[config.mk]
export PLATFORM = ihp-sg13g2
export DESIGN_NAME = im_loader_flat
export DESIGN_NICKNAME = d
export VERILOG_FILES = /design/src/rtl/im_pkg.sv /design/src/rtl/im_loader_if.sv /design/src/rtl/im_word_assembler.sv /design/src/rtl/im_loader.sv /design/src/flat_wrapper.sv
export SDC_FILE = /design/constraint.sdc
export NUM_CORES = 1
export LEC_CHECK = 0
export BUFFER_PORTS_ARGS = -buffer_cell sg13g2_buf_1
export CORE_AREA = 22 22 133 136
export CTS_CLUSTER_DIAMETER = 120
export DETAILED_ROUTE_END_ITERATION = 8
export DIE_AREA = 0 0 155 158
export PLACE_DENSITY = 0.64
export SLEW_MARGIN = 20
export SYNTH_ARGS = -nofsm -noshare
export SYNTH_HDL_FRONTEND = slang
export SYNTH_SLANG_ARGS = --single-unit
[constraint.sdc]
create_clock -name clk -period 1.2 [get_ports clk]
set_input_delay 0.06 -clock clk [delete_from_list [all_inputs] [get_ports clk]]
set_output_delay 0.06 -clock clk [all_outputs]
set_load 0.05 [all_outputs]
[src/rtl/im_pkg.sv]
// Shared constants and types for the instruction-memory loader slice.
package im_pkg;
  localparam int          IM_DEPTH  = 32;
  localparam int          IM_ADDR_W = 5;
  localparam int          INST_W    = 32;
  // addi x0,x0,0 -- used by whoever pre-fills the IM before a load
  localparam logic [31:0] NOP       = 32'h0000_0013;

  typedef enum logic [1:0] {
    IDLE  = 2'd0,
    LOAD  = 2'd1,
    WRITE = 2'd2,
    DONE  = 2'd3
  } ld_state_e;
endpackage

[src/rtl/im_loader_if.sv]
// Byte-stream valid/ready channel feeding the loader.
interface im_loader_if;
  logic       byte_valid;
  logic [7:0] byte_data;
  logic       byte_ready;

  modport master (output byte_valid, output byte_data, input  byte_ready);
  modport slave  (input  byte_valid, input  byte_data, output byte_ready);
endinterface

[src/rtl/im_word_assembler.sv]
// Collects four stream bytes into one little-endian instruction word.
module im_word_assembler
  import im_pkg::*;
(
  input  logic              clk,
  input  logic              rst_n,
  input  logic              clr_i,
  input  logic              load_i,
  input  logic [7:0]        byte_i,
  output logic [INST_W-1:0] word_o,
  output logic              word_full_o
);
  logic [1:0]        bcnt_q;
  logic [INST_W-1:0] word_q;

  // Byte position counter; wraps 3->0 so the next word starts at lane 0.
  always_ff @(posedge clk) begin
    if (!rst_n || clr_i) bcnt_q <= 2'd0;
    else if (load_i)     bcnt_q <= bcnt_q + 2'd1;
  end

  // Insert the accepted byte into its lane; the word stays stable otherwise.
  always_ff @(posedge clk) begin
    if (!rst_n)      word_q <= '0;
    else if (load_i) word_q[{bcnt_q, 3'b000} +: 8] <= byte_i;
  end

  assign word_o      = word_q;
  assign word_full_o = load_i && (bcnt_q == 2'd3);
endmodule

[src/rtl/im_loader.sv]
// Boot-time IM loader: streams bytes into words, writes them from address 0,
// and holds the core until the requested word count is in memory.
module im_loader
  import im_pkg::*;
#(
  parameter int ADDR_W = IM_ADDR_W,
  parameter int DEPTH  = IM_DEPTH
) (
  input  logic              clk,
  input  logic              rst_n,
  input  logic              start,
  input  logic [ADDR_W:0]   n_words,
  im_loader_if.slave        bs,
  output logic              we_o,
  output logic [ADDR_W-1:0] waddr_o,
  output logic [INST_W-1:0] wdata_o,
  output logic              cpu_hold,
  output logic              done,
  output logic              err
);
  localparam logic [ADDR_W:0] DEPTH_W = (ADDR_W + 1)'(DEPTH);
  localparam logic [ADDR_W:0] ONE_W   = (ADDR_W + 1)'(1);

  ld_state_e         state_q, state_d;
  logic [ADDR_W:0]   n_q, wcnt_q, wcnt_inc;
  logic [ADDR_W-1:0] waddr_q;
  logic              err_q, hold_q;
  logic              legal, idle_or_done, start_ok, start_bad;
  logic              accept, word_full;

  assign legal        = (n_words != '0) && (n_words <= DEPTH_W);
  assign idle_or_done = (state_q == IDLE) || (state_q == DONE);
  assign start_ok     = start && legal && idle_or_done;
  assign start_bad    = start && !legal && idle_or_done;
  assign accept       = bs.byte_valid && bs.byte_ready;
  // Counter is one bit wider than the address so n_words=DEPTH never wraps.
  assign wcnt_inc     = wcnt_q + ONE_W;

  im_word_assembler u_asm (
    .clk         (clk),
    .rst_n       (rst_n),
    .clr_i       (start_ok),
    .load_i      (accept),
    .byte_i      (bs.byte_data),
    .word_o      (wdata_o),
    .word_full_o (word_full)
  );

  // State register.
  always_ff @(posedge clk) begin
    if (!rst_n) state_q <= IDLE;
    else        state_q <= state_d;
  end

  // Next-state logic.
  always_comb begin
    state_d = state_q;
    case (state_q)
      IDLE, DONE: if (start_ok)  state_d = LOAD;
      LOAD:       if (word_full) state_d = WRITE;
      WRITE:      state_d = (wcnt_inc == n_q) ? DONE : LOAD;
      default:    state_d = IDLE;
    endcase
  end

  // Outputs decoded from state; write strobe is suppressed while reset is held.
  always_comb begin
    bs.byte_ready = (state_q == LOAD);
    we_o          = (state_q == WRITE) && rst_n;
    done          = (state_q == DONE);
  end

  // Datapath registers: word count, write address, error flag and core hold.
  always_ff @(posedge clk) begin
    if (!rst_n) begin
      n_q     <= '0;
      wcnt_q  <= '0;
      waddr_q <= '0;
      err_q   <= 1'b0;
      hold_q  <= 1'b1;
    end else begin
      hold_q <= (state_d != DONE);
      if (start_ok) begin
        n_q    <= n_words;
        wcnt_q <= '0;
        err_q  <= 1'b0;
      end else if (start_bad) begin
        err_q  <= 1'b1;
      end
      if (state_q == WRITE) wcnt_q  <= wcnt_inc;
      if (state_d == WRITE) waddr_q <= wcnt_q[ADDR_W-1:0];
    end
  end

  assign waddr_o  = waddr_q;
  assign cpu_hold = hold_q;
  assign err      = err_q;
endmodule

[src/flat_wrapper.sv]
// flat-port wrapper written by rule: the top's interface ports become plain ports
module im_loader_flat import im_pkg::*;
#(
  parameter int ADDR_W = IM_ADDR_W,
  parameter int DEPTH  = IM_DEPTH
)
  (clk, rst_n, start, n_words, we_o, waddr_o, wdata_o, cpu_hold, done, err, bs_byte_valid, bs_byte_data, bs_byte_ready);
  im_loader_if bs_i ();
  input  logic clk;
  input  logic rst_n;
  input  logic start;
  input  logic [ADDR_W:0] n_words;
  output logic we_o;
  output logic [ADDR_W-1:0] waddr_o;
  output logic [INST_W-1:0] wdata_o;
  output logic cpu_hold;
  output logic done;
  output logic err;
  input wire logic [$bits(bs_i.byte_valid)-1:0] bs_byte_valid;
  input wire logic [$bits(bs_i.byte_data)-1:0] bs_byte_data;
  output wire logic [$bits(bs_i.byte_ready)-1:0] bs_byte_ready;
  assign bs_i.byte_valid = bs_byte_valid;
  assign bs_i.byte_data = bs_byte_data;
  assign bs_byte_ready = bs_i.byte_ready;
  im_loader #(.ADDR_W(ADDR_W), .DEPTH(DEPTH)) u_core (.clk(clk), .rst_n(rst_n), .start(start), .n_words(n_words), .bs(bs_i), .we_o(we_o), .waddr_o(waddr_o), .wdata_o(wdata_o), .cpu_hold(cpu_hold), .done(done), .err(err));
endmodule
[ihp-sg13g2_excerpts/config.mk]
# From ihp-sg13g2/config.mk (excerpt)
# A value set with ?= is a default, which the design's own settings replace.
export DONT_USE_CELLS += \
sg13g2_lgcp_1 \
sg13g2_sighold \
sg13g2_slgcp_1 \
sg13g2_dfrbp_2
export CORE_MARGIN ?= 17.5
export PLACE_DENSITY ?= 0.65
export MIN_ROUTING_LAYER    ?= Metal2
export MAX_ROUTING_LAYER    ?= Metal5
[ihp-sg13g2_excerpts/tech.lef]
# From ihp-sg13g2/lef/sg13g2_tech.lef (excerpt)
LAYER Metal1
  TYPE ROUTING ;
  DIRECTION HORIZONTAL ;
  PITCH 0.42 ;
  WIDTH 0.16 ;
END Metal1
LAYER Metal2
  TYPE ROUTING ;
  DIRECTION VERTICAL ;
  PITCH 0.48 ;
  WIDTH 0.20 ;
END Metal2
LAYER Metal3
  TYPE ROUTING ;
  DIRECTION HORIZONTAL ;
  PITCH 0.42 ;
  WIDTH 0.20 ;
END Metal3
LAYER Metal4
  TYPE ROUTING ;
  DIRECTION VERTICAL ;
  PITCH 0.48 ;
  WIDTH 0.20 ;
END Metal4
LAYER Metal5
  TYPE ROUTING ;
  DIRECTION HORIZONTAL ;
  PITCH 0.42 ;
  WIDTH 0.20 ;
END Metal5
# From ihp-sg13g2/lef/sg13g2_stdcell.lef (excerpt)
SITE CoreSite
  CLASS CORE ;
  SIZE 0.48 BY 3.78 ;
END CoreSite
[ihp-sg13g2_excerpts/setRC.tcl]
# From ihp-sg13g2/setRC.tcl (excerpt)
# Resistance in kohm and capacitance in pF, per um of wire. Final timing uses extracted values instead.
set_layer_rc -layer Metal2 -resistance 2.53519E-03 -capacitance 1.69121E-04
set_layer_rc -layer Metal3 -resistance 1.54329E-03 -capacitance 1.82832E-04
set_layer_rc -layer Metal4 -resistance 6.31424E-04 -capacitance 1.66454E-04
set_layer_rc -layer Metal5 -resistance 6.84051E-04 -capacitance 8.57431E-05
set_wire_rc -signal -resistance 2.07259E-03 -capacitance 1.73072E-04
set_wire_rc -clock -resistance 2.48603E-03 -capacitance 1.44812E-04
[ihp-sg13g2_excerpts/cells.lib]
/* Excerpt of the cell library that the flow read, with its values unchanged. Cells: for some kinds
   of gate, the type with the most total area after synthesis of run 1. It also covers part of the
   worst setup path after synthesis of run 1. Delay tables are given for some arcs of that path. The
   other tables are samples, cut to their first index points. Everything else is left out. */
/* ihp-sg13g2/lib/sg13g2_stdcell_typ_1p20V_25C.lib */
library (sg13g2_stdcell_typ_1p20V_25C) {
  delay_model : table_lookup;
  capacitive_load_unit (1,pf);
  leakage_power_unit : "1pW";
  time_unit : "1ns";
  voltage_unit : "1V";
  nom_temperature : 25;
  nom_voltage : 1.2;
  operating_conditions (sg13g2_stdcell_typ_1p20V_25C) {
    process : 1;
    temperature : 25;
    voltage : 1.2;
  }
  lu_table_template (TIMING_DELAY_7x7ds1) {
    variable_1 : input_net_transition;
    variable_2 : total_output_net_capacitance;
  }
  power_lut_template (passive_POWER_7x1ds1) {
    variable_1 : input_transition_time;
  }
  cell (sg13g2_a21oi_1) {
    area : 9.072;
    cell_leakage_power : 114.477;
    pin (Y) {
      direction : "output";
      function : "!((A1*A2)+B1)";
      timing () {
        related_pin : "A2";
        timing_sense : negative_unate;
        timing_type : combinational;
        cell_fall (TIMING_DELAY_7x7ds1) {
          index_1 ("0.0186, 0.0966, 0.174, 0.3294, 0.6408, 1.263, 2.5074");
          index_2 ("0.001, 0.0234, 0.039, 0.0648, 0.108, 0.18, 0.3");
          values ( \
            "0.0437264, 0.138243, 0.202253, 0.307777, 0.484323, 0.777835, 1.26719", \
            "0.0725252, 0.175583, 0.240124, 0.345771, 0.522307, 0.816419, 1.30523", \
            "0.0914559, 0.207923, 0.275062, 0.381905, 0.558629, 0.85247, 1.34211", \
            "0.117786, 0.261257, 0.336195, 0.449849, 0.629933, 0.924408, 1.41415", \
            "0.153592, 0.344823, 0.436272, 0.566693, 0.762833, 1.06775, 1.55973", \
            "0.200996, 0.46861, 0.587389, 0.752247, 0.983912, 1.32493, 1.84301", \
            "0.265774, 0.637842, 0.805929, 1.027, 1.32473, 1.73945, 2.33171" \
          );
        }
      }
    }
    pin (A1) {
      direction : "input";
      capacitance : 0.00301392;
    }
    pin (A2) {
      direction : "input";
      capacitance : 0.00304949;
    }
    pin (B1) {
      direction : "input";
      capacitance : 0.00287829;
    }
  }
  cell (sg13g2_dfrbpq_1) {
    area : 48.9888;
    cell_leakage_power : 510.516;
    pin (Q) {
      direction : "output";
      function : "IQ";
      timing () {
        related_pin : "CLK";
        timing_sense : non_unate;
        timing_type : rising_edge;
        cell_rise (TIMING_DELAY_7x7ds1) {
          index_1 ("0.0186, 0.0966, 0.174, 0.3294, 0.6408, 1.263, 2.5074");
          index_2 ("0.001, 0.0234, 0.039, 0.0648, 0.108, 0.18, 0.3");
          values ( \
            "0.156312, 0.221556, 0.264872, 0.336742, 0.456284, 0.655461, 0.98727", \
            "0.193883, 0.259702, 0.303134, 0.374646, 0.494267, 0.693571, 1.02603", \
            "0.219552, 0.28525, 0.328671, 0.400172, 0.519756, 0.718981, 1.05283", \
            "0.258003, 0.323679, 0.367198, 0.438686, 0.558207, 0.75734, 1.0894", \
            "0.313349, 0.378983, 0.422406, 0.494019, 0.613563, 0.812697, 1.14462", \
            "0.389671, 0.455303, 0.498808, 0.570266, 0.689911, 0.889149, 1.22102", \
            "0.492522, 0.55849, 0.601935, 0.673454, 0.793027, 0.992345, 1.32417" \
          );
        }
      }
    }
    pin (CLK) {
      direction : "input";
      capacitance : 0.00276968;
      internal_power () {
        rise_power (passive_POWER_7x1ds1) {
          index_1 ("0.0186, 0.0966, 0.174");
          values ( \
            "0.0110468, 0.0106605, 0.0106869" \
          );
        }
      }
    }
    pin (D) {
      direction : "input";
      capacitance : 0.00141962;
    }
    pin (RESET_B) {
      direction : "input";
      capacitance : 0.00508666;
    }
    ff (IQ,IQN) {
      clear : "RESET_B'";
      clocked_on : "CLK";
      next_state : "D";
    }
  }
  cell (sg13g2_nand2_1) {
    area : 7.2576;
    cell_leakage_power : 81.2456;
    pin (Y) {
      direction : "output";
      function : "!(A*B)";
      timing () {
        related_pin : "B";
        timing_sense : negative_unate;
        timing_type : combinational;
        cell_fall (TIMING_DELAY_7x7ds1) {
          index_1 ("0.0186, 0.0966, 0.174, 0.3294, 0.6408, 1.263, 2.5074");
          index_2 ("0.001, 0.0234, 0.039, 0.0648, 0.108, 0.18, 0.3");
          values ( \
            "0.0350609, 0.128175, 0.191859, 0.297118, 0.473446, 0.766725, 1.25585", \
            "0.0596944, 0.16506, 0.229528, 0.335047, 0.5114, 0.805367, 1.2942", \
            "0.0739712, 0.196359, 0.264002, 0.370969, 0.547623, 0.84148, 1.33094", \
            "0.0923331, 0.247586, 0.323694, 0.43819, 0.618674, 0.913244, 1.40263", \
            "0.116725, 0.327295, 0.421046, 0.55329, 0.750662, 1.05624, 1.54838", \
            "0.151386, 0.445147, 0.56843, 0.735453, 0.970356, 1.31214, 1.83084", \
            "0.202186, 0.606791, 0.781096, 1.00635, 1.30755, 1.72415, 2.31785" \
          );
        }
      }
    }
    pin (A) {
      direction : "input";
      capacitance : 0.00288593;
    }
    pin (B) {
      direction : "input";
      capacitance : 0.00297812;
    }
  }
  cell (sg13g2_o21ai_1) {
    area : 9.072;
    cell_leakage_power : 126.64;
    pin (Y) {
      direction : "output";
      function : "!((A1+A2)*B1)";
    }
    pin (A1) {
      direction : "input";
      capacitance : 0.00337155;
    }
    pin (A2) {
      direction : "input";
      capacitance : 0.0033406;
    }
    pin (B1) {
      direction : "input";
      capacitance : 0.00320963;
    }
  }
}
# After elaboration in Yosys (flattened, before gate mapping)
# Index checks and enable logic that the tools add are counted.
dict set report op_classes {
  n_mux 7
  bitwise 1
  eq_ne 7
  n_reduce_logical 17
  n_addsub 3
  n_lt_le_gt_ge 1
  shifts 2
}
# cell n
set ops {}
lappend ops {{$bwmux W32} 1}
lappend ops {{$shift A8 B7 Y32 const A} 1}
lappend ops {{$shiftx A8 B7 Y32} 1}
lappend ops {{$mux W6} 2}
lappend ops {{$eq A2 B2 Y1 const B} 4}
lappend ops {{$logic_and A1 B1 Y1} 8}
lappend ops {{$neg A5 Y7} 1}
lappend ops {{$add A6 B1 Y6 const B} 1}
lappend ops {{$eq A6 B6 Y1} 1}
lappend ops {{$le A6 B6 Y1 const B} 1}
lappend ops {{$mux W2} 3}
lappend ops {{$pmux W2 S3} 1}
lappend ops {{$reduce_bool A6 Y1} 1}
lappend ops {{$reduce_or A2 Y1} 2}
lappend ops {{$add A2 B1 Y2 const B} 1}
lappend ops {{$eq A2 B1 Y1 const B} 1}
lappend ops {{$logic_not A1 Y1} 2}
lappend ops {{$logic_not A2 Y1} 1}
lappend ops {{$logic_or A1 B1 Y1} 2}
lappend ops {{$ne A2 B2 Y1 const B} 1}
lappend ops {{$reduce_bool A2 Y1} 1}
lappend ops {{$not A1 Y1} 1}
dict set report totals {
  reg_bits 55
  input_bits 18
  wordCells 46
}

# Depth between registers and ports, before layout
# Gate-level depths: netlist of run 1.
dict set report depth {
  depth_word 7
  ltp_mapped 6
  ltp_nobuf 5
}

# Hierarchy
# Synthesis of run 1 repeated with hierarchy kept, for this count alone.
dict set report unflattened {
  cells_unflattened 285
  area_unflattened_um2 4857.1
}
# module cells_per_inst instances area_per_inst_um2 seq_area_each_um2
set by_module_without_submodules {}
lappend by_module_without_submodules {im_word_assembler 137 1 2634.5 1665.6}
lappend by_module_without_submodules {im_loader 148 1 2222.6 1028.8}

# Least setup slack after synthesis of run 1
# No wires, ideal clock.
dict set report synth_path {
  path_kind {register to register}
  startpoint {register u_core.state_q[0]}
  endpoint {register u_core.u_asm.word_q[6], in the netlist u_core.u_asm.word_o[6]}
  slack_ns -0.230
  path_stages_with_launch 7
  synth_period_minus_slack_ns 1.430
  setup_ns 0.126
  t_arrival_ns 1.304
  cell_sequence {dfrbpq_1 > nor2b_1 > nand2_1 > nor3_2 > buf_8 > nand2b_1 > a21oi_1}
}
dict set report synth_between {
  elab_chain_len 2
}
# element line_no
set synth_lines {}
lappend synth_lines {{start: declaration} im_loader.sv:24} ;# ld_state_e state_q, state_d;
lappend synth_lines {{start signal: assignment} im_loader.sv:52} ;# else state_q <= state_d;
lappend synth_lines {{$eq A2 B1 Y1} im_loader.sv:68} ;# bs.byte_ready = (state_q == LOAD);
lappend synth_lines {{via bs_byte_ready} flat_wrapper.sv:21} ;# output wire logic [$bits(bs_i.byte_ready)-1:0] bs_byte_ready;
lappend synth_lines {{$logic_and A1 B1 Y1} im_loader.sv:35} ;# assign accept = bs.byte_valid && bs.byte_ready;
lappend synth_lines {{end signal: indexed assignment} im_word_assembler.sv:25} ;# else if (load_i) word_q[{bcnt_q, 3'b000} +: 8] <= byte_i;
lappend synth_lines {{end: declaration} im_word_assembler.sv:14} ;# logic [INST_W-1:0] word_q;
# The timed path passes the listed nets, and every way through them passes these cells.
# A chain may end at the register's enable or synchronous reset.

# Worst setup path after layout of run 1
dict set report layout_path {
  startpoint {register u_core.state_q[1]}
  endpoint {register u_core.n_q[0]}
}
dict set report layout_between {
  elab_chain_len 3
  elab_cells_between_ends 4
  classes_between {eq/ne: 1; reduce/logical: 3}
}
# element line_no
set layout_lines {}
lappend layout_lines {{$eq A2 B2 Y1 or $logic_not A2 Y1 (tied branches)} im_loader.sv:32} ;# assign idle_or_done = (state_q == IDLE) || (state_q == DONE);
lappend layout_lines {{$logic_or A1 B1 Y1 *} im_loader.sv:32}
lappend layout_lines {{$logic_and A1 B1 Y1 *} im_loader.sv:33} ;# assign start_ok = start && legal && idle_or_done;
lappend layout_lines {{end signal: assignment} im_loader.sv:84} ;# n_q <= n_words;
lappend layout_lines {{end: declaration} im_loader.sv:25} ;# logic [ADDR_W:0] n_q, wcnt_q, wcnt_inc;
# Every way passes the cells marked *; elsewhere a longest branch is shown, timed or not.

# Use of the excerpt's cells after synthesis of run 1
# cell_type n area_um2
set synth_cell_usage {}
lappend synth_cell_usage {dfrbpq_1 55 2694.4}
lappend synth_cell_usage {a21oi_1 50 453.6}
lappend synth_cell_usage {nand2_1 43 312.1}
lappend synth_cell_usage {o21ai_1 12 108.9}
lappend synth_cell_usage {{other types (26)} 115 1195.7}
lappend synth_cell_usage {total 275 4764.6}

# Cell delays on the worst setup path before layout of run 1
# No wires, ideal clock.
dict set report synth_launch {
  path_kind {register to register}
  launch_clk_at_ns 0.0000
}
# cell_type arc edge_in_out in_slew_ns fanout output_load_pF cell_delay_ns out_arrival_ns
set synth_arcs {}
lappend synth_arcs {dfrbpq_1 CLK->Q rise->rise 0.0000 5 0.0131 0.1826 0.1826}
lappend synth_arcs {nor2b_1 B_N->Y rise->rise 0.0637 5 0.0618 0.4436 0.6262}
lappend synth_arcs {nand2_1 B->Y rise->fall 0.5160 3 0.0159 0.2319 0.8581}
lappend synth_arcs {nor3_2 C->Y fall->rise 0.1650 7 0.0223 0.1882 1.0464}
lappend synth_arcs {buf_8 A->X rise->rise 0.1882 10 0.0293 0.1332 1.1795}
lappend synth_arcs {nand2b_1 A_N->Y rise->rise 0.0358 1 0.0031 0.0656 1.2451}
lappend synth_arcs {a21oi_1 A2->Y rise->fall 0.0554 1 0.0014 0.0592 1.3043}
dict set report synth_path_end {
  t_arrival_ns 1.3043
  required_time_ns 1.0740
  slack_ns -0.2303
}

==> results.sh, run 1 <==
export IMPL_power_leakage_nw=404.3
export IMPL_dp_hpwl_um=7376
export IMPL_avgViaCountPerCell=5.077
export IMPL_synth_top_cells_by_area="dfrbpq_1 (57%), a21oi_1 (9.5%), nand2_1 (6.5%), nand2b_1 (6.1%), o21ai_1 (2.3%)"
export IMPL_final_cells=426
export IMPL_outcome="completed"
export IMPL_synth_top_area_cell="dfrbpq_1"
export IMPL_initial_core_util_pct=39.20
export IMPL_grt_overflow_total=0
export IMPL_clk_path_buf_depth=2
export IMPL_drc=0
export IMPL_fin_area_sq_mm=0.005922
export IMPL_placed_area_sq_mm=0.005694
export IMPL_syn_inst=275
export IMPL_num_vias=2163
export IMPL_multi_input_comb_area_sq_mm=0.001909
export IMPL_fp_dieH_um=158
export IMPL_required_ps=1330
export IMPL_synth_cell_area_sq_mm=0.004765
export IMPL_synth_top_area_share_pct=56.55
export IMPL_synth_most_common_cell="dfrbpq_1"
export IMPL_whs_ps=29.39
export IMPL_root_buffer="buf_4"
export IMPL_seqCellArea_sq_mm=0.002698
export IMPL_hp_class="input port to flip-flop"
export IMPL_setup_ws_ps=68.11
export IMPL_period_needed_ps=1132
export IMPL_grt_max_degree=9
export IMPL_grtUsageTotal_pct=5.267
export IMPL_cts_sinks=55
export IMPL_firstDrtPassIters=4
export IMPL_core_area_sq_mm=0.01215
export IMPL_fin_skew_ps=6.142
export IMPL_numCtsBuffers=9
export IMPL_drtIter0Drc=73
export IMPL_num_rows=29
export IMPL_die_area_sq_mm=0.02449
export IMPL_timing_max_transition_violations_final=0
export IMPL_grt_pass1_vias=2254
export IMPL_antenna_found_initial=0
export IMPL_peakVddDrop_v=0.005313
export IMPL_clk_latency_ps=240
export IMPL_clkTransAtPathRegs_ps=50
export IMPL_die_width_um=155
export IMPL_maxCapViolCount=0
export IMPL_synth_cell_type_count=30
export IMPL_areaGrowthSynthToFinish_pct=24.30
export IMPL_hold_viol=0
export IMPL_ys_seq_elements=55
export IMPL_critPathMaxFanout=5
export IMPL_wire_per_inst_um=21.92
export IMPL_hold_buffers=0
export IMPL_tightest_slew_ps=243.0
export IMPL_crit_type="flip-flop to flip-flop"
export IMPL_drive_gt1_share_pct=6.808
export IMPL_synthFlopType="dfrbpq_1"
export IMPL_ioPinCount=60
export IMPL_pre_cts_ws_ps=14.91
export IMPL_port_buffers=59
export IMPL_place_inst=407
export IMPL_taps=0
export IMPL_relSlewSlack_pct=90.31
export IMPL_p_per_area_mw_per_mm2=568.9
export IMPL_synthTopCellsByCount="dfrbpq_1 (55), a21oi_1 (50), nand2_1 (43)"
export IMPL_end_kind="flip-flop"
export IMPL_synth_yosys_seq_area_share_pct=56.55
export IMPL_fin_setup_tns_ps=0
export IMPL_cp_arrival_ps=1260
export IMPL_drtAntennaViolNets=0
export IMPL_max_freq_mhz=883.5
export IMPL_drt_wl_total_um=9336
export IMPL_gp_congestion=0.5263
export IMPL_finalSetupViolCount=0
export IMPL_cp_start_kind="flip-flop"
export IMPL_htreeDepth=3
export IMPL_syn_avg_cell_area_sq_um=17.33
export IMPL_num_fill_cells=736
export IMPL_grt_pass1_wl_um=14280
export IMPL_nets=445
export IMPL_cts_tree="built"
export IMPL_fin_crit_sh_pct=94.32
export IMPL_yosysWarnings=1
export IMPL_drv_fanout=0
export IMPL_diodes=0
final timing paths:
path	slack (ps)	startpoint	cells past startpoint	to
worst max-delay path	70	u_core.state_q[1]	7	u_core.n_q[0]
worst min-delay path	30	start	3	u_core.err
worst max register to register	70	u_core.state_q[1]	7	u_core.n_q[0]
worst min register to register	290	u_core.err	2	u_core.err
registers in the layout, summed over array words and instances, names as in the netlist:
| name | cells |
|---|---|
| u_core.state_q | 2 |
| u_core.u_asm.word_o | 32 |
| u_core.wcnt_q | 6 |
| u_core.waddr_o | 5 |
| u_core.err | 1 |
| u_core.n_q | 6 |
| u_core.u_asm.bcnt_q | 2 |
| u_core.cpu_hold | 1 |
routing by layer:
layer | wire length [um] | global-route usage (%) | vias to the layer above
Metal5 | 0 | 0 | -
Metal4 | 35 | 0 | 0
Metal3 | 4505 | 8.953 | 8
Metal2 | 4795 | 12.56 | 937
Metal1 | - | - | 1218
critical path, cell delays in order (launching register included):
cell and delay [ps]:
dfrbpq_1 230, nor2b_1 210, nor2_2 70, nand4_1 60
buf_2 100, buf_1 90, mux2_2 180, and2_1 70
power by group:
part | switching [mW] | internal (mW)
sequential | 0.0115 | 2.50
combinational | 0.122 | 0.0636
clock | 0.395 | 0.280
total | 0.528 | 2.84
layout make-up:
class,count,share of cell area [%]
Clock buffer,9,2.206
Tie cell,55,6.740
Sequential cell,55,45.56
Inverter,5,0.4596
Timing Repair Buffer,102,12.71
Clock inverter,1,0.09191
Multi-Input combinational cell,199,32.23
cell usage in the layout (no fill, tap or decap), drive strengths merged, types with 4 or more instances in the layout:
master | netlist | layout
dfrbpq | 55 | 55
nand2 | 43 | 43
o21ai | 12 | 12
mux2 | 6 | 6
buf | 15 | 111
tiehi | 1 | 55
xnor2 | 6 | 6
nor2 | 10 | 10
nand3 | 4 | 4
inv | 5 | 6
and2 | 10 | 10
nor2b | 4 | 4
nor3 | 4 | 4
nand2b | 32 | 32
a21oi | 50 | 50
repair_timing:
action | CTS | global route
setup buffers | 0 | 9
setup endpoints to repair | 0 | 38
resized for setup | 0 | 6
metrics by stage:
step | utilization [%] | total power [mW]
6_report | 48.72 | 3.369
5_1_grt | 48.72 | 3.472
4_1_cts | 47.96 | 3.380
3_5_place_dp | 46.84 | 2.723
3_3_place_gp | 46.84 | 2.720
2_1_floorplan | - | 2.663
kinds of logic (layout without fill, tap and decap cells):
group	Yosys count	in the layout	share of synthesized area, %
buffers and inverters	20	117	3.846
AOI/OAI and AO/OA	65	65	12.68
other	1	55	0.1523
and+or+nand+nor	119	119	21.71
DFF	55	55	56.55
muxes	6	6	2.323
xor gates and xnor gates	9	9	2.742
(Power assumes the default switching activity.)
==> inputs of run 2 (changes only) <==
--- a/config.mk
+++ b/config.mk
@@ -6,11 +6,13 @@
 export NUM_CORES = 1
 export LEC_CHECK = 0
 export BUFFER_PORTS_ARGS = -buffer_cell sg13g2_buf_1
+export CELL_PAD_IN_SITES_DETAIL_PLACEMENT = 1
+export CELL_PAD_IN_SITES_GLOBAL_PLACEMENT = 1
 export CORE_AREA = 22 22 133 136
 export CTS_CLUSTER_DIAMETER = 120
 export DETAILED_ROUTE_END_ITERATION = 8
 export DIE_AREA = 0 0 155 158
-export PLACE_DENSITY = 0.64
+export PLACE_DENSITY = 0.77
 export SLEW_MARGIN = 20
 export SYNTH_ARGS = -nofsm -noshare
 export SYNTH_HDL_FRONTEND = slang
==> results.sh, run 2 (same netlist as run 1, synthesis figures left out) <==
export IMPL_root_buffer="buf_4"
export IMPL_hold_buffers=0
export IMPL_required_ps=1310
export IMPL_antenna_found_initial=0
export IMPL_drtIter0Drc=77
export IMPL_max_stage_delay_ps=220
export IMPL_period_needed_ps=1152
export IMPL_cts_sinks=55
export IMPL_tightest_slew_ps=237.1
export IMPL_total_power_mw=3.366
export IMPL_final_cells=422
export IMPL_dp_hpwl_um=8254
export IMPL_grt_pass1_vias=2396
export IMPL_path_delay_family="simple AND/OR/NAND/NOR gates"
export IMPL_num_fill_cells=883
export IMPL_gp_congestion=0.5076
export IMPL_wl_metal2_um=5703
export IMPL_outcome="completed"
export IMPL_die_area_sq_mm=0.02449
export IMPL_hp_class="input port to flip-flop"
export IMPL_max_freq_mhz=868.2
export IMPL_cp_arrival_ps=1260
export IMPL_clk_latency_ps=230
export IMPL_mostFrequentLayoutCells="buf_1 (88), dfrbpq_1 (55), tiehi (55), a21oi_1 (50), nand2_1 (42)"
export IMPL_ioPinCount=60
export IMPL_port_buffers=59
export IMPL_die_width_um=155
export IMPL_final_common_cell="buf_1"
export IMPL_fin_skew_ps=5.743
export IMPL_areaGrowthSynthToFinish_pct=23.95
export IMPL_num_vias=2218
export IMPL_drt_wl_total_um=10300
export IMPL_end_kind="flip-flop"
export IMPL_worst_path_max_delay_cell="dfrbpq_1"
export IMPL_nets=441
export IMPL_num_rows=29
export IMPL_fin_area_sq_mm=0.005906
export IMPL_largest_register_ffs=32
export IMPL_power_leakage_nw=363.5
export IMPL_critPathMaxFanout=4
export IMPL_cts_tree="built"
export IMPL_fin_crit_sh_pct=95.98
export IMPL_clkTransAtPathRegs_ps=50
export IMPL_cp_buffers_inverters=1
export IMPL_wire_per_inst_um=24.41
export IMPL_cp_start_kind="flip-flop"
export IMPL_grt_max_degree=9
export IMPL_diodes=0
export IMPL_peakVddDrop_v=0.006696
export IMPL_htreeDepth=3
export IMPL_core_area_sq_mm=0.01215
export IMPL_rsz0062_at_grt="yes"
export IMPL_place_inst=406
export IMPL_crit_type="flip-flop to flip-flop"
export IMPL_fp_dieH_um=158
export IMPL_firstDrtPassIters=4
export IMPL_grtUsageTotal_pct=5.770
export IMPL_placed_area_sq_mm=0.005686
export IMPL_relSlewSlack_pct=90.54
export IMPL_hold_viol=0
export IMPL_numCtsBuffers=9
export IMPL_drtAntennaViolNets=0
export IMPL_drive_gt1_share_pct=6.872
export IMPL_avgViaCountPerCell=5.256
export IMPL_drc=0
export IMPL_initial_core_util_pct=39.20
export IMPL_grt_overflow_total=0
export IMPL_wl_metal3_um=4579
export IMPL_cp_cell_sequence="nand3_1 -> xnor2_1 -> a221oi_1 -> buf_2 -> or4_1 -> a21oi_1"
export IMPL_whs_ps=35.08
export IMPL_finalSetupViolCount=0
export IMPL_route_metal4_wl_um=21
export IMPL_grt_pass1_wl_um=15730
export IMPL_maxCapViolCount=0
export IMPL_taps=0
export IMPL_clk_path_buf_depth=2
export IMPL_timing_max_transition_violations_final=0
export IMPL_p_per_area_mw_per_mm2=569.9
export IMPL_drv_fanout=0
## run 2: worst paths after layout
| path | endpoint | cells after the start | start | slack [ps] |
|---|---|---|---|---|
| worst max-delay path | u_core.state_q[1] | 6 | u_core.wcnt_q[0] | 50 |
| worst min-delay path | u_core.err | 3 | start | 40 |
| worst max register to register | u_core.state_q[1] | 6 | u_core.wcnt_q[0] | 50 |
| worst min register to register | u_core.err | 2 | u_core.err | 290 |
## run 2: area by class of cell
class	instances	area, sq um	area share [%]
flip-flops and latches	55	2694	45.62
clock buffers	9	130.6	2.212
multi-input cells	199	1903	32.23
repair buffers	98	745.7	12.63
clock inverters	1	5.443	0.09217
inverters	5	27.22	0.4608
tie cells	55	399.2	6.759
## run 2: where the power goes
| group | switching (mW) | internal, mW |
|---|---|---|
| sequential | 0.0119 | 2.50 |
| combinational | 0.123 | 0.0616 |
| clock | 0.392 | 0.280 |
| total | 0.528 | 2.84 |
## run 2: per-layer routing
metal	share of wire, %	GRT usage, %	vias up
Metal3	44	9.197	9
Metal5	0	0	-
Metal1	-	-	1210
Metal2	55	14.59	999
Metal4	0.20	0	0
## run 2: timing repair
action / 4_1_cts / 5_1_grt
gates resized for setup: 0 / 7
setup buffers: 0 / 6
setup endpoints to repair: 0 / 19
## run 2: per-stage QoR
stage	utilization (%)	TNS (ps)	setup WS, ps
3_3_place_gp	46.78	0	64.60
6_report	48.59	0	48.20
5_1_grt	48.59	-174.0	-43.03
3_5_place_dp	46.78	0	26.79
4_1_cts	47.90	0	32.61
2_1_floorplan	-	0	29.61
## run 2: worst min-delay path, delay by kind of cell
family                 cells  cell delay [ps]
buffers and inverters      1               80
and+or+nand+nor            1               30
AOI/OAI and AO/OA          1               70
==> inputs of run 3 (changes only) <==
--- a/config.mk
+++ b/config.mk
@@ -5,14 +5,15 @@
 export SDC_FILE = /design/constraint.sdc
 export NUM_CORES = 1
 export LEC_CHECK = 0
+export ABC_AREA = 1
 export BUFFER_PORTS_ARGS = -buffer_cell sg13g2_buf_1
 export CELL_PAD_IN_SITES_DETAIL_PLACEMENT = 1
 export CELL_PAD_IN_SITES_GLOBAL_PLACEMENT = 1
-export CORE_AREA = 22 22 133 136
+export CORE_AREA = 22 22 132 135
 export CTS_CLUSTER_DIAMETER = 120
 export DETAILED_ROUTE_END_ITERATION = 8
-export DIE_AREA = 0 0 155 158
-export PLACE_DENSITY = 0.77
+export DIE_AREA = 0 0 154 157
+export PLACE_DENSITY = 0.78
 export SLEW_MARGIN = 20
 export SYNTH_ARGS = -nofsm -noshare
 export SYNTH_HDL_FRONTEND = slang
==> results.sh, run 3 <==
export IMPL_end_kind="flip-flop"
export IMPL_clk_path_buf_depth=2
export IMPL_peakVddDrop_v=0.01198
export IMPL_grt_pass1_vias=2375
export IMPL_drtIter0Drc=118
export IMPL_root_buffer="buf_4"
export IMPL_setup_ws_ps=83.09
export IMPL_syn_avg_cell_area_sq_um=15.93
export IMPL_hp_class="input port to flip-flop"
export IMPL_power_leakage_nw=357.8
export IMPL_synth_cell_area_sq_mm=0.004699
export IMPL_p_sw_share_pct=16.07
export IMPL_drc=0
export IMPL_synthFlopType="dfrbpq_1"
export IMPL_taps=0
export IMPL_clkTransAtPathRegs_ps=50
export IMPL_crit_path_start="u_core.wcnt_q[0]"
export IMPL_cp_start_kind="flip-flop"
export IMPL_r2r_start="u_core.wcnt_q[0]"
export IMPL_fin_skew_ps=4.031
export IMPL_num_fill_cells=918
export IMPL_ys_seq_elements=55
export IMPL_avgViaCountPerCell=5.212
export IMPL_worstHoldStart="n_words[1]"
export IMPL_port_buffers=59
export IMPL_cp_buffers_inverters=2
export IMPL_areaGrowthSynthToFinish_pct=23.36
export IMPL_whs_ps=43.65
export IMPL_grt_max_degree=9
export IMPL_clkPwrFrac_pct=19.4
export IMPL_synth_yosys_seq_area_share_pct=57.34
export IMPL_synth_top_area_cell="dfrbpq_1"
export IMPL_die_area_sq_mm=0.02418
export IMPL_ioPinCount=60
export IMPL_p_comb_share_pct=6.1
export IMPL_max_stage_delay_ps=220
export IMPL_period_needed_ps=1117
export IMPL_hold_depth=3
export IMPL_die_width_um=154
export IMPL_finalSetupViolCount=0
export IMPL_p_per_area_mw_per_mm2=585.1
export IMPL_numCtsBuffers=9
export IMPL_htreeDepth=3
export IMPL_num_vias=2288
export IMPL_required_ps=1320
export IMPL_dp_hpwl_um=8167
export IMPL_path_delay_family="simple AND/OR/NAND/NOR gates"
export IMPL_fp_dieH_um=157
export IMPL_grt_pass1_wl_um=15210
export IMPL_p_seq_share_pct=74.5
export IMPL_drt_wl_total_um=9866
export IMPL_firstDrtPassIters=4
export IMPL_switchingPower_mw=0.5449
export IMPL_diodes=0
export IMPL_initial_core_util_pct=39.00
export IMPL_syn_inst=295
export IMPL_max_freq_mhz=895.3
export IMPL_cp_cell_sequence="nand3_1 -> buf_2 -> nor2_2 -> nand3b_1 -> buf_1 -> nand3_1 -> nand2_2 -> nand2_2 -> nand2_2 -> nand2_2"
export IMPL_mostFrequentLayoutCells="buf_1 (88), tiehi (55), a21oi_1 (53), dfrbpq_1 (53), inv_1 (52)"
export IMPL_drv_fanout=0
export IMPL_hold_buffers=0
export IMPL_critPathMaxFanout=4
export IMPL_synthTopCellsByCount="dfrbpq_1 (55), a21oi_1 (53), inv_1 (51)"
export IMPL_hold_viol=0
export IMPL_worst_r2r_path_depth=10
export IMPL_r2r_end="u_core.cpu_hold"
export IMPL_antenna_found_initial=0
export IMPL_p_int_mw=2.847
export IMPL_crit_type="flip-flop to flip-flop"
export IMPL_maxCapViolCount=0
export IMPL_drive_gt1_share_pct=8.200
export IMPL_total_power_mw=3.392
export IMPL_clk_latency_ps=240
export IMPL_drtAntennaViolNets=0
export IMPL_min_to="u_core.n_q[1]"
export IMPL_worst_path_max_delay_cell="dfrbpq_1"
export IMPL_nets=458
export IMPL_core_area_sq_mm=0.01205
export IMPL_fin_crit_sh_pct=93.08
export IMPL_cts_sinks=55
export IMPL_tightest_slew_ps=235.6
export IMPL_yosysWarnings=1
export IMPL_crit_top_cell="nand2_2"
export IMPL_outcome="completed"
export IMPL_placed_area_sq_mm=0.005599
export IMPL_final_common_cell="buf_1"
export IMPL_relSlewSlack_pct=90.60
export IMPL_utilization_pct=48.11
export IMPL_timing_max_transition_violations_final=0
export IMPL_cp_depth=10
export IMPL_cts_tree="built"
export IMPL_synth_cell_type_count=22
export IMPL_synth_most_common_cell="dfrbpq_1"
export IMPL_pre_cts_ws_ps=77.94
export IMPL_synth_top_area_share_pct=57.34
export IMPL_wire_per_inst_um=22.47
export IMPL_fin_area_sq_mm=0.005797
export IMPL_largest_register_ffs=32
export IMPL_cp_arrival_ps=1240
export IMPL_num_rows=29
export IMPL_grt_overflow_total=0
export IMPL_grtUsageTotal_pct=5.688
export IMPL_gp_congestion=0.5531
export IMPL_r2r_slack_ps=80
export IMPL_synth_top_cells_by_area="dfrbpq_1 (57%), a21oi_1 (10%), o21ai_1 (8.7%), inv_1 (5.9%), nand2_1 (3.7%)"
## run 3: changes by cell type in the layout (fill, tap and decap cells not counted), moves of 4 or more
cell | before | now
nand2_1 | 42 | 22
xnor2_1 | 6 | 2
nand3_1 | 4 | 18
mux2_1 | 5 | 0
inv_1 | 6 | 52
nand2_2 | 1 | 12
and2_1 | 10 | 0
nand2b_1 | 32 | 1
o21ai_1 | 12 | 45
## run 3: area by class of cell
class	count	area, sq um	share of cell area, %
timing repair buffer	95	718.5	12.39
inverter	53	292.1	5.039
sequential	55	2698	46.54
tie	55	399.2	6.886
clock buffer	9	130.6	2.254
multi-input combinational	171	1553	26.79
clock inverter	1	5.443	0.09390
## run 3: worst max path at each step
stage	to	slack [ps]
after floorplan	u_core.waddr_o[0]	40
after global placement	u_core.u_asm.word_o[4]	130
after detailed placement	u_core.u_asm.word_o[6]	80
after CTS	u_core.u_asm.word_o[5]	50
after global routing	u_core.cpu_hold	-10
final	u_core.cpu_hold	80
## run 3: metrics by stage
step / instances / setup TNS [ps]
global route: 439 / -12.56
global placement: 424 / 0
finish: 439 / 0
detailed placement: 424 / 0
CTS: 434 / 0
floorplan: 349 / 0
## run 3: cells by family after synthesis
| kind of cell | after synthesis | share of synthesized area (%) |
|---|---|---|
| AO/OA/AOI/OAI | 98 | 18.92 |
| XOR/XNOR | 3 | 0.9266 |
| buffers and inverters | 68 | 9.614 |
| flip-flops | 55 | 57.34 |
| other | 1 | 0.1544 |
| AND/OR/NAND/NOR | 70 | 13.05 |
## run 3: routing by layer
metal	routed length, um	global-route usage (%)	up-vias
Metal5	0	0	-
Metal4	221	0	0
Metal3	4082	8.098	36
Metal2	5562	15.66	1018
Metal1	-	-	1234
## run 3: timing repair
item,CTS,global route
endpoints found under the setup margin,0,12
setup buffers,0,5
resized for setup,0,6
## run 3: power by group through the flow
stage	Clock [mW]	Sequential [mW]	Combinational, mW
CTS	0.690	2.52	0.202
global route	0.754	2.52	0.233
finish	0.660	2.53	0.207
floorplan	0	2.59	0.0999
global placement	0	2.56	0.195
detailed placement	0	2.56	0.201
## run 3: worst reg2reg max path: cells and delay by family (launching register included)
kind / cells / stage delay [ps]
buffers and inverters: 2 / 220
flip-flops: 1 / 220
AND/OR/NAND/NOR: 8 / 570
